$ cat src/rtl/arbiter_pkg.sv
// Shared types and defaults for the round-robin arbiter.
// Holds the FSM state encoding and parameter defaults.
package arbiter_pkg;

  localparam int N_REQ_DEF    = 4;
  localparam int MAX_HOLD_DEF = 4;
  localparam int IDX_W        = 2;

  typedef enum logic [2:0] {
    IDLE = 3'd0,
    G0   = 3'd1,
    G1   = 3'd2,
    G2   = 3'd3,
    G3   = 3'd4
  } state_t;

  // Gi is encoded as i+1 so IDLE can sit at zero.
  function automatic state_t grant_state(
    input logic [IDX_W-1:0] idx
  );
    return state_t'(3'(idx) + 3'd1);
  endfunction

endpackage

$ cat src/rtl/rr_pick.sv
// Combinational round-robin selector.
// Ports: request (4b), start index -> valid, index of first set bit at/after start.
module rr_pick
  import arbiter_pkg::*;
(
  input  logic [N_REQ_DEF-1:0] request,
  input  logic [IDX_W-1:0]     start,
  output logic                 valid,
  output logic [IDX_W-1:0]     index
);

  logic [2*N_REQ_DEF-1:0] dbl;
  logic [N_REQ_DEF-1:0]   rot;

  // Rotate so that bit 0 of rot is requester 'start'.
  always_comb begin
    dbl   = {request, request};
    rot   = dbl[start +: N_REQ_DEF];
    valid = |request;
    index = start;
    for (int k = N_REQ_DEF - 1; k >= 0; k--) begin
      if (rot[k]) index = start + IDX_W'(k);
    end
  end

endmodule

$ cat src/rtl/arbiter.sv
// Moore round-robin arbiter with a per-grant hold limit.
// Ports: clock, reset (async, low), request[3:0] -> grant[3:0] (one-hot or zero).
module arbiter
  import arbiter_pkg::*;
#(
  parameter int N_REQ    = N_REQ_DEF,
  parameter int MAX_HOLD = MAX_HOLD_DEF
) (
  input  logic             clock,
  input  logic             reset,
  input  logic [N_REQ-1:0] request,
  output logic [N_REQ-1:0] grant
);

  localparam int HW = (MAX_HOLD > 1) ? $clog2(MAX_HOLD) : 1;
  localparam logic [HW-1:0] HOLD_LIM = HW'(MAX_HOLD - 1);

  state_t           state;
  logic [IDX_W-1:0] last;
  logic [HW-1:0]    hold;

  logic             legal;
  logic             busy;
  logic [2:0]       sv;
  logic [IDX_W-1:0] cur;
  logic [IDX_W-1:0] start;
  logic [N_REQ-1:0] own;
  logic             others;
  logic             keep;
  logic             pick_valid;
  logic [IDX_W-1:0] pick_idx;

  always_comb begin
    sv     = state;
    legal  = (sv <= 3'd4);
    busy   = legal && (sv != 3'd0);
    cur    = IDX_W'(sv - 3'd1);
    // Searching from cur+1 visits cur last, so it
    // is only re-picked when nobody else asks.
    start  = busy ? cur + 2'd1 : last + 2'd1;
    own    = N_REQ'(1) << cur;
    others = |(request & ~own);
    keep   = busy && request[cur] &&
             ((hold < HOLD_LIM) || !others);
  end

  rr_pick u_pick (
    .request (request),
    .start   (start),
    .valid   (pick_valid),
    .index   (pick_idx)
  );

  always_ff @(posedge clock or negedge reset) begin
    if (!reset) begin
      state <= IDLE;
      last  <= 2'd3;
      hold  <= '0;
    end else if (!legal) begin
      state <= IDLE;
      hold  <= '0;
    end else if (keep) begin
      if (hold < HOLD_LIM) hold <= hold + 1'b1;
    end else if (pick_valid) begin
      state <= grant_state(pick_idx);
      last  <= pick_idx;
      hold  <= '0;
    end else begin
      state <= IDLE;
      hold  <= '0;
    end
  end

  always_comb begin
    grant = '0;
    unique case (state)
      G0:      grant[0] = 1'b1;
      G1:      grant[1] = 1'b1;
      G2:      grant[2] = 1'b1;
      G3:      grant[3] = 1'b1;
      default: grant = '0;
    endcase
  end

endmodule

$ cat config.mk
export PLATFORM = asap7
export DESIGN_NAME = arbiter
export DESIGN_NICKNAME = d
export VERILOG_FILES = /design/src/rtl/arbiter_pkg.sv /design/src/rtl/rr_pick.sv /design/src/rtl/arbiter.sv
export SDC_FILE = /design/constraint.sdc
export NUM_CORES = 1
export LEC_CHECK = 0
export ABC_AREA = 1
export BUFFER_PORTS_ARGS = -buffer_cell BUFx2_ASAP7_75t_R
export CAP_MARGIN = 5
export CORE_MARGIN = 1
export CORE_UTILIZATION = 60
export CORNER = WC
export CTS_BUF_LIST = BUFx8_ASAP7_75t_R
export DETAILED_ROUTE_END_ITERATION = 8
export HOLD_SLACK_MARGIN = 3.0
export PLACE_DENSITY = 0.85
export RECOVER_POWER = 100
export SYNTH_ARGS = -nofsm -noshare
export SYNTH_HDL_FRONTEND = slang
export SYNTH_HIERARCHICAL = 1
export SYNTH_MINIMUM_KEEP_SIZE = 0
export SYNTH_SLANG_ARGS = --single-unit
$ cat constraint.sdc
# times in ps, capacitances in fF
create_clock -name clock -period 1790 [get_ports clock]
set_input_delay 179 -clock clock [delete_from_list [all_inputs] [get_ports clock]]
set_output_delay 179 -clock clock [all_outputs]
set_load 10 [all_outputs]
# After elaboration in Yosys (flattened, before gate mapping)
# Index checks and enable logic that the tools add are counted.
[op_classes]
add_sub_neg = 8
order_cmp = 3
eq_ne = 6
n_shift = 2
muxes = 17
n_bitwise = 3
reduce_logical = 9
[ops]
columns = ["operator", "count"]
rows = [
  ["2-to-1 mux 2 bit", 8],
  ["2-to-1 mux 3 bit", 3],
  ["adder 2 x 1 -> 2 bit, second input constant", 4],
  ["OR reduction 4 bit", 2],
  ["variable part select 8 x 3 -> 4 bit", 1],
  ["equality test 3 x 2 -> 1 bit, second input constant", 2],
  ["2-to-1 mux 1 bit", 5],
  ["adder 2 bit, second input constant", 2],
  ["bitwise AND 4 bit", 1],
  ["inverter 4 bit", 1],
  ["left shift 1 x 2 -> 4 bit, first input constant", 1],
  ["adder 2 x 1 -> 3 bit, second input constant", 1],
  ["equality test 3 x 1 -> 1 bit, second input constant", 1],
  ["equality test 3 bit, second input constant", 1],
  ["<= comparator 3 bit, second input constant", 1],
  ["logical AND 1 bit", 3],
  ["less-than comparator 2 x 3 -> 1 bit, second input constant", 1],
  ["!= test 3 x 2 -> 1 bit, second input constant", 1],
  ["AND reduction 3 bit", 1],
  ["nonzero test 3 bit", 1],
  ["binary-select mux 1 bit (select 2 bit)", 1],
  ["less-than comparator 2 bit, second input constant", 1],
  ["!= test 2 bit, second input constant", 1],
  ["subtractor 2 x 1 -> 2 bit, second input constant", 1],
  ["other kinds (3)", 3],
]
[word_totals]
register_bits = 7

# Logic depth before layout (Yosys ltp)
# Gate-level depths: netlist of the first run.
[depth]
word_depth = 12
depth_mapped = 17

# By module
# The synthesis of the first run kept the hierarchy.
[by_module_without_submodules]
columns = ["mod", "n_inst", "cells_each", "area_per_inst_um2", "seq_area_each_um2"]
rows = [
  ["arbiter", 1, 88, 10.629, 2.654],
  ["rr_pick", 1, 61, 5.934, 0.000],
]

# Least setup slack after synthesis of the first run
# Ideal clock, no wire load.
[synth_path]
kind = "register to register"
from = "reg state[0]"
to = "reg state[0]"
arrival_ps = 635.5
slack_ps = 1119.7
stages_incl_launch_ff = 16
path_buffers = 2
synth_period_minus_slack_ps = 670.3
cell_sequence = "DFFASRHQNx1 BUFx6f NAND2x2 NOR2x1 AO21x1 AO21x1 XOR2x2 BUFx6f INVx3 AO21x1 AND2x2 NAND3x1 NAND2x2 OR2x2 AOI21x1 AO21x1"
[synth_between]
elab_chain_cells = 12
elab_cells_between_ends = 29
classes_between = "add/sub: 6; order compare: 1; eq/ne: 1; shift: 2; mux: 10; bitwise: 2; reduce/logical: 7"
[synth_lines]
columns = ["element", "line_no", "source"]
rows = [
  ["start: declaration", "arbiter.sv:18", "state_t state;"],
  ["start signal: assignment", "arbiter.sv:65", "state <= grant_state(pick_idx);"],
  ["subtractor 2 x 1 -> 2 bit, or another cell as far along", "arbiter.sv:37", "cur = IDX_W'(sv - 3'd1);"],
  ["adder 2 x 1 -> 2 bit / logical AND 1 bit (equally long branches)", "arbiter.sv:40, arbiter.sv:36", ""],
  ["2-to-1 mux 2 bit (*)", "arbiter.sv:40", "start = busy ? cur + 2'd1 : last + 2'd1;"],
  ["via start[1]", "arbiter.sv:26", "logic [IDX_W-1:0] start;"],
  ["variable part select 8 x 3 -> 4 bit (*)", "rr_pick.sv:18", "rot = dbl[start +: N_REQ_DEF];"],
  ["2-to-1 mux 2 bit (3 in a row)", "rr_pick.sv:22", "if (rot[k]) index = start + IDX_W'(k);"],
  ["2-to-1 mux 2 bit (*)", "rr_pick.sv:22", ""],
  ["via pick_idx[0]", "arbiter.sv:31", "logic [IDX_W-1:0] pick_idx;"],
  ["adder 2 x 1 -> 3 bit (*)", "arbiter_pkg.sv:21", "return state_t'(3'(idx) + 3'd1);"],
  ["2-to-1 mux 3 bit (*)", "arbiter.sv:64", "end else if (pick_valid) begin"],
  ["2-to-1 mux 3 bit (*)", "arbiter.sv:62", "end else if (keep) begin"],
  ["2-to-1 mux 3 bit (*)", "arbiter.sv:59", "end else if (!legal) begin"],
]
# The timed path passes the listed nets; every way through them passes the cells marked *. The select of a mux whose other input is x is not followed.
# A chain may end at the register's enable or synchronous reset.

# Final worst setup path of the first run
[layout_path]
from = "reg state[0]"
to = "reg state[0]"
[layout_between]
elab_chain_cells = 12
elab_cells_between_ends = 29
classes_between = "add/sub: 6; order compare: 1; eq/ne: 1; shift: 2; mux: 10; bitwise: 2; reduce/logical: 7"
[layout_lines]
columns = ["element", "line_no"]
rows = [
  ["subtractor 2 x 1 -> 2 bit, or another cell as far along", "arbiter.sv:37"],
  ["adder 2 x 1 -> 2 bit / logical AND 1 bit (equally long branches)", "arbiter.sv:40, arbiter.sv:36"],
  ["2-to-1 mux 2 bit (*)", "arbiter.sv:40"],
  ["via start[0]", "arbiter.sv:26"],
  ["adder 2 bit / variable part select 8 x 3 -> 4 bit (equally long branches)", "rr_pick.sv:22, rr_pick.sv:18"],
  ["2-to-1 mux 2 bit (3 in a row)", "rr_pick.sv:22"],
  ["2-to-1 mux 2 bit (*)", "rr_pick.sv:22"],
  ["via pick_idx[0]", "arbiter.sv:31"],
  ["adder 2 x 1 -> 3 bit (*)", "arbiter_pkg.sv:21"],
  ["2-to-1 mux 3 bit (*)", "arbiter.sv:64"],
  ["2-to-1 mux 3 bit (*)", "arbiter.sv:62"],
  ["2-to-1 mux 3 bit (*)", "arbiter.sv:59"],
]
# Marked as above.

==> impl_metrics.json, run 1 <==
{
  "result_of_the_run": "finished, final reports clean",
  "yosysWarningCount": 33,
  "io_pins": 10,
  "post-route-period-util_pct": 48.1,
  "r2r_setup_slack_ps": 929,
  "start_util_pct": 62.3,
  "critical_path_class": "reg2reg",
  "critical_path.top_delay_family": "simple AND/OR/NAND/NOR gates",
  "synth_simple_gate_area_share_pct": 35.4,
  "cp_slowest_cell": "DFFASRHQNx1",
  "mostFrequentLayoutCells": "INVx1, NAND2x1, OAI21x1, NOR2x1, AOI21x1",
  "slew_headroom_pct": 27.1,
  "setup_total_negative_slack_ps": 0,
  "post_synth_xor_area_fraction_pct": 4.84,
  "gpl.final_weighted_congestion": 0.508,
  "flip_flop_and_latch_count_after_synthesis": 7,
  "crit_path_cell_trace": "NAND2x1, XOR2x2, AOI21x1, INVx1, INVx1, NAND2x1, AO21x1, AND2x2, INVx1, OAI21x1, NAND2x2, OR2x2, AOI21x1, AO21x1",
  "min_period_ps": 861,
  "setup_viol": 0,
  "area.growth.synth_to_final_pct": 8.98,
  "post_synth.cell_area_avg_um2": 0.111,
  "layout_commonest_cell": "INVx1",
  "detail_route.iter0.violations": 21,
  "synth-compound-area-share_pct": 29.8,
  "postRouteWirelength_um": 266,
  "timing.hold.worst_path_depth": 1,
  "syn-cell-area_um2": 16.6,
  "timing.final.hold_violations": 0,
  "final-max-slew-violation-count": 0,
  "synth_cells": 149,
  "placed_cells": 196,
  "avgViaCountPerCell": 5.73,
  "post_layout_nonfiller_instances": 200,
  "critical_path_buf_inv_count": 3,
  "cp_peak_stage_delay_ps": 177,
  "final_net_count": 169,
  "worst-endpoint-required_ps": 1819,
  "arrival_ps": 890,
  "cts_max_path_buffers": 2,
  "reg2reg_depth": 14,
  "synth_cell_types": 25,
  "max_cap_violations": 0,
  "first_pass_iters": 2,
  "clk_transition_reported_paths_ps": 15,
  "global_route_wire_length_before_repair_um": 469,
  "clk-insertion-delay-late_ps": 59,
  "die_width_um": 7.25,
  "worstMarginPinSlew_ps": 233,
  "detail_route.drc_violations": 0,
  "dieArea_um2": 52.6,
  "num_rows": 19,
  "worstSetupStartpointType": "register",
  "cts_num_sinks": 7,
  "antenna-diode-count": 0,
  "core_region_area_um2": 26.6,
  "grt.total_usage_pct": 7.03,
  "grt_max_degree": 16,
  "post_detailed_route_count_of_antenna_violating_nets": 0,
  "final_layout_size_suffix_gt1_share_pct": 19.1,
  "yosys.area_share.adder_pct": 0,
  "first_global_vias": 1117,
  "critical_path.endpoint_type": "register",
  "setup_fix_buffers_added_after_clock_tree_synthesis": 0,
  "holdBufCountCts": 0,
  "hold_class": "reg2reg",
  "grt_overflow_total": 0,
  "post_cts.resized_instances": 0,
  "fin_worst_skew_ps": 1.25,
  "fillCellCount": 151,
  "route.detailed.wl_per_inst_um": 1.33,
  "cts_root_buffer": "BUFx8",
  "crit_path_max_fanout": 15,
  "cts.htree.levels": 1,
  "cts_buffers": 3,
  "synth_comb_area_leader": "simple AND/OR/NAND/NOR gates",
  "cp_common_cell": "INVx1",
  "synth_seq_area_share_pct": 16.0,
  "grt_setup_unrepaired": "no",
  "die-height_um": 7.25,
  "port_buffers": 9,
  "post-dp-hpwl_um": 222,
  "cts_tree": "done",
  "timing.fmax_ghz": 1.16,
  "detailroute.via_count": 1146,
  "crit_cells": 14
}
## per-stage QoR
step                      setup slack, ps  utilization (%)  hold slack [ps]  instance area, um2
final                                 929             67.9             92.4                18.1
after global routing                  896             67.9             94.9                18.1
after CTS                             989             68.4             93.1                18.2
after detailed placement              989             66.3             92.8                17.6
after global placement               1010             66.3             94.3                17.6
after floorplan                      1120                -             85.4                16.8
## registers in the layout, summed over array words and instances, names as in the netlist
signal  cells
hold        2
last        2
state       3
## synth_stat cells
library cell	instances	area, um2
OA21x2	1	0.102
INVx1	25	1.09
TIEHIx1	1	0.0437
XNOR2x2	2	0.321
NAND2x1	19	1.66
NOR2x1	16	1.40
NAND2x2	5	0.729
AO21x1	6	0.525
INVx2	1	0.0583
NOR2x2	2	0.292
AND3x1	3	0.262
BUFx6f	4	0.583
AOI21x1	17	1.98
AND2x2	5	0.437
XOR2x2	3	0.481
OR4x1	1	0.102
OR3x1	1	0.0875
DFFASRHQNx1	7	2.65
NOR3x1	1	0.160
BUFx12f	1	0.262
INVx3	2	0.146
OR2x2	1	0.0875
BUFx5	1	0.117
NAND3x1	4	0.642
OAI21x1	20	2.33
## per-layer routing
layer	part of all wire [%]	up-vias	track usage, %	wire (um)
M7	0	-	0	0
M6	0	0	0	0
M5	1.5	0	2.66	4
M4	9.0	8	1.62	24
M3	51	49	14.3	136
M2	38	604	15.6	100
M1	-	485	-	-
## final timing paths
check                              start  endpoint
worst max-delay path            state[0]  state[0]
worst min-delay path             last[0]   last[0]
worst max register to register  state[0]  state[0]
worst min register to register   last[0]   last[0]
max in group asynchronous          reset   last[1]
min in group asynchronous          reset   hold[1]
## area by class of cell
cell class	count	area (um2)	area share, %
Tap cell	38	1.11	6.14
Clock inverter	1	0.0437	0.242
Sequential cell	7	2.65	14.7
Clock buffer	3	0.525	2.91
Inverter	28	1.27	7.03
Tie cell	7	0.306	1.70
Timing Repair Buffer	9	0.656	3.63
Multi-Input combinational cell	107	11.5	63.7
## cells by family (layout without fill, tap and decap cells)
family                 count (synthesis)  after routing
XOR/XNOR                               5              5
AO/OA/AOI/OAI                         44             44
buffers and inverters                 34             41
AND/OR/NAND/NOR                       58             58
flip-flops                             7              7
other                                  1              7
Power of run 1 is not shown: default switching activity piles up to over one toggle a cycle in this logic, so the estimate is an artifact.
==> inputs of run 2 (changes only) <==
Settings changed: CORE_UTILIZATION 60 to 56, PLACE_DENSITY 0.85 to 0.84.
Clock period 1790 ps to 757 ps, I/O delays scaled along.
==> impl_metrics.json, run 2 (synthesized netlist as in run 1, its figures left out) <==
{
  "cts_root_buffer": "BUFx8",
  "route.detailed.wl_per_inst_um": 1.33,
  "area.growth.synth_to_final_pct": 10.5,
  "arrival_ps": 715,
  "gpl.final_weighted_congestion": 0.518,
  "m4_wirelength_um": 19,
  "final_layout_size_suffix_gt1_share_pct": 21.2,
  "detail_route.wirelength.m2_um": 109,
  "holdBufCountCts": 0,
  "clk_transition_reported_paths_ps": 15,
  "cp_slowest_cell": "DFFASRHQNx1",
  "critical_path_class": "reg2reg",
  "final-max-slew-violation-count": 0,
  "die_width_um": 7.44,
  "first_global_vias": 1086,
  "detail_route.drc_violations": 0,
  "largest_register_ff_count": 3,
  "io_pins": 10,
  "finalHoldWorstSlack_ps": 16.3,
  "critical_path_buf_inv_count": 3,
  "layout_commonest_cell": "INVx1",
  "crit_path_cell_trace": "BUFx2, NOR2x1, AO21x1, AO21x1, XOR2x2, INVx3, AO21x1, AND2x2, INVx1, OAI21x1, NAND2x2, OR2x2, AOI21x1, AOI21x1",
  "critical_path.top_delay_family": "compound AO/OA/AOI/OAI gates",
  "cts_tree": "done",
  "worstSetupStartpointType": "register",
  "core_region_area_um2": 27.7,
  "worstMarginPinSlew_ps": 136,
  "cts_buffers": 3,
  "global_route_wire_length_before_repair_um": 462,
  "first_pass_iters": 2,
  "antenna-diode-count": 0,
  "regMostFlops": "state",
  "avgViaCountPerCell": 5.89,
  "timing.final.hold_violations": 0,
  "grt_setup_unrepaired": "no",
  "registers_with_the_most_flip_flops": "state (3), hold (2), last (2)",
  "detail_route.iter0.violations": 10,
  "setup_fix_buffers_added_after_clock_tree_synthesis": 0,
  "cts_max_path_buffers": 2,
  "fillCellCount": 158,
  "post-route-period-util_pct": 91.0,
  "post_detailed_route_count_of_antenna_violating_nets": 0,
  "worst-endpoint-required_ps": 783,
  "min_period_ps": 689,
  "detailroute.via_count": 1196,
  "timing.fmax_ghz": 1.45,
  "postRouteWirelength_um": 271,
  "max_cap_violations": 0,
  "setup_total_negative_slack_ps": 0,
  "start_util_pct": 59.8,
  "crit_path_max_fanout": 14,
  "grt_max_degree": 15,
  "cts.htree.levels": 1,
  "num_rows": 19,
  "slew_headroom_pct": 57.5,
  "final_net_count": 172,
  "clk-insertion-delay-late_ps": 59,
  "result_of_the_run": "finished, final reports clean",
  "post-dp-hpwl_um": 233,
  "post_cts.resized_instances": 0,
  "critical_path.endpoint_type": "register",
  "cp_common_cell": "AO21x1",
  "detailed_routed_wire_length_on_m3_um": 135,
  "final_core_utilization_pct": 66.1,
  "hold_class": "in2async",
  "fin_worst_skew_ps": 1.05,
  "cp_peak_stage_delay_ps": 88,
  "grt.total_usage_pct": 6.30,
  "port_buffers": 9,
  "grt_overflow_total": 0,
  "cts_num_sinks": 7,
  "mostFrequentLayoutCells": "INVx1, NAND2x1, OAI21x1, NOR2x1, AOI21x1",
  "die-height_um": 7.44,
  "setup_viol": 0,
  "dieArea_um2": 55.3
}
-- run 2: worst reg2reg max path: cells and delay by family (launching register included) --
| kind | cells | stage delay, ps |
|---|---|---|
| buf+inv | 3 | 138 |
| compound gates | 6 | 187 |
| simple gates | 4 | 163 |
| xor+xnor | 1 | 81 |
| flops | 1 | 88 |
-- run 2: routing by layer --
metal,up-vias,global-route usage [%],share of wire [%]
M1,491,-,-
M7,-,0,0
M4,8,1.30,7.0
M3,61,12.8,50
M2,636,14.2,40
M6,0,0,0
M5,0,2.29,2.6
-- run 2: path summary, 6_finish.rpt --
path | from | endpoint | slack [ps] | depth (start not counted)
setup / recovery | state[0] | last[0] | 68 | 14
hold / removal | reset | hold[0] | 16 | 1
setup reg to reg | state[0] | last[0] | 68 | 14
hold reg to reg | last[0] | last[0] | 98 | 1
max in group asynchronous | reset | last[1] | 704 | 1
min in group clock | last[0] | last[0] | 98 | 1
-- run 2: stage by stage --
stage	cells	instance area, um2	setup slack, ps
3_5_place_dp	199	17.8	55.9
4_1_cts	203	18.4	55.5
5_1_grt	203	18.3	45.4
6_report	203	18.3	67.8
2_1_floorplan	155	16.8	86.7
3_3_place_gp	199	17.8	72.2
-- run 2: area by class of cell --
cell class / count / area, um2 / share of cell area [%]
multi-input cells: 107 / 11.5 / 62.8
flip-flops and latches: 7 / 2.65 / 14.5
inverters: 28 / 1.30 / 7.09
well taps: 38 / 1.11 / 6.06
repair buffers: 12 / 0.875 / 4.78
clock buffers: 3 / 0.525 / 2.87
tie cells: 7 / 0.306 / 1.67
clock inverters: 1 / 0.0437 / 0.239
Power of run 2 is left out for the same reason.
==> inputs of run 3 (changes only) <==
Settings changed: MAX_ROUTING_LAYER from default to M5.
==> impl_metrics.json, run 3 (synthesized netlist as in run 1, its figures left out) <==
{
  "result_of_the_run": "finished, final reports clean",
  "setup_total_negative_slack_ps": 0,
  "cts.htree.levels": 1,
  "post_cts.resized_instances": 0,
  "cts_num_sinks": 7,
  "grt_max_degree": 15,
  "final_core_utilization_pct": 66.1,
  "detail_route.drc_violations": 0,
  "post-dp-hpwl_um": 233,
  "cts_max_path_buffers": 2,
  "detailed_routed_wire_length_on_m3_um": 135,
  "arrival_ps": 714,
  "worst-endpoint-required_ps": 783,
  "global_route_wire_length_before_repair_um": 463,
  "layout_commonest_cell": "INVx1",
  "r2r_setup_slack_ps": 69,
  "largest_register_ff_count": 3,
  "slew_headroom_pct": 57.5,
  "avgViaCountPerCell": 5.89,
  "critical_path_class": "reg2reg",
  "first_global_vias": 1085,
  "grt_setup_unrepaired": "no",
  "worstMarginPinSlew_ps": 136,
  "crit_path_max_fanout": 14,
  "die_width_um": 7.44,
  "dieArea_um2": 55.3,
  "final-max-slew-violation-count": 0,
  "worstSetupStartpointType": "register",
  "start_util_pct": 59.8,
  "detailroute.via_count": 1196,
  "timing.fmax_ghz": 1.45,
  "area.growth.synth_to_final_pct": 10.5,
  "regMostFlops": "state",
  "min_period_ps": 688,
  "clk-insertion-delay-late_ps": 58,
  "final_layout_size_suffix_gt1_share_pct": 21.2,
  "setup_viol": 0,
  "timing.final.hold_violations": 0,
  "setup_fix_buffers_added_after_clock_tree_synthesis": 0,
  "hold_class": "in2async",
  "max_cap_violations": 0,
  "route.detailed.wl_per_inst_um": 1.33,
  "clk_transition_reported_paths_ps": 15,
  "num_rows": 19,
  "die-height_um": 7.44,
  "port_buffers": 9,
  "critical_path.endpoint_type": "register",
  "core_region_area_um2": 27.7,
  "cts_buffers": 3,
  "detail_route.wirelength.m2_um": 109,
  "holdBufCountCts": 0,
  "fillCellCount": 158,
  "first_pass_iters": 2,
  "placed_cells": 199,
  "postRouteWirelength_um": 270,
  "post_layout_nonfiller_instances": 203,
  "grt.total_usage_pct": 8.15,
  "registers_with_the_most_flip_flops": "state (3), hold (2), last (2)",
  "post_detailed_route_count_of_antenna_violating_nets": 0,
  "cts_tree": "done",
  "fin_worst_skew_ps": 1.09,
  "detail_route.iter0.violations": 1,
  "gpl.final_weighted_congestion": 0.534,
  "mostFrequentLayoutCells": "INVx1, NAND2x1, OAI21x1, NOR2x1, AOI21x1",
  "final_net_count": 172,
  "grt_overflow_total": 0,
  "antenna-diode-count": 0,
  "cts_root_buffer": "BUFx8",
  "reg2reg_depth": 14,
  "io_pins": 10,
  "post-route-period-util_pct": 90.9,
  "m4_wirelength_um": 18
}
run 3: final cells by class:
type                    instances  area [um2]  share of cell area [%]
repair buffers                 12       0.875                    4.78
inverters                      28        1.30                    7.09
multi-input cells             107        11.5                    62.8
clock inverters                 1      0.0437                   0.239
tie cells                       7       0.306                    1.67
clock buffers                   3       0.525                    2.87
well taps                      38        1.11                    6.06
flip-flops and latches          7        2.65                    14.5
run 3: per-layer routing:
layer	part of all wire, %	track usage, %
M5	2.2	2.14
M4	6.7	1.16
M6	0	-
M2	40	14.1
M7	0	-
M3	50	12.9
run 3: worst paths after layout:
path,startpoint,endpoint
worst max-delay path,state[0],last[0]
worst min-delay path,reset,hold[1]
worst min register to register,last[0],last[0]
worst max register to register,state[0],last[0]
max in group asynchronous,reset,last[1]
min in group clock,last[0],last[0]
run 3: worst max-delay path: stages (launching register included):
cell and delay [ps]:
DFFASRHQNx1 88, BUFx2 78, NOR2x1 51, AO21x1 40, AO21x1 35, XOR2x2 80, INVx3 41, AO21x1 48
AND2x2 39, INVx1 19, OAI21x1 21, NAND2x2 34, OR2x2 37, AOI21x1 18, AOI21x1 23
run 3: stage by stage:
| step | instance area [um2] | hold slack, ps | setup WS, ps |
|---|---|---|---|
| 2_1_floorplan | 16.8 | 32.9 | 86.7 |
| 3_3_place_gp | 17.8 | 77.3 | 72.2 |
| 3_5_place_dp | 17.8 | 78.1 | 55.8 |
| 4_1_cts | 18.4 | 16.4 | 55.4 |
| 5_1_grt | 18.3 | 15.8 | 45.4 |
| 6_report | 18.3 | 16.2 | 68.8 |
Power of run 3 is left out for the same reason.
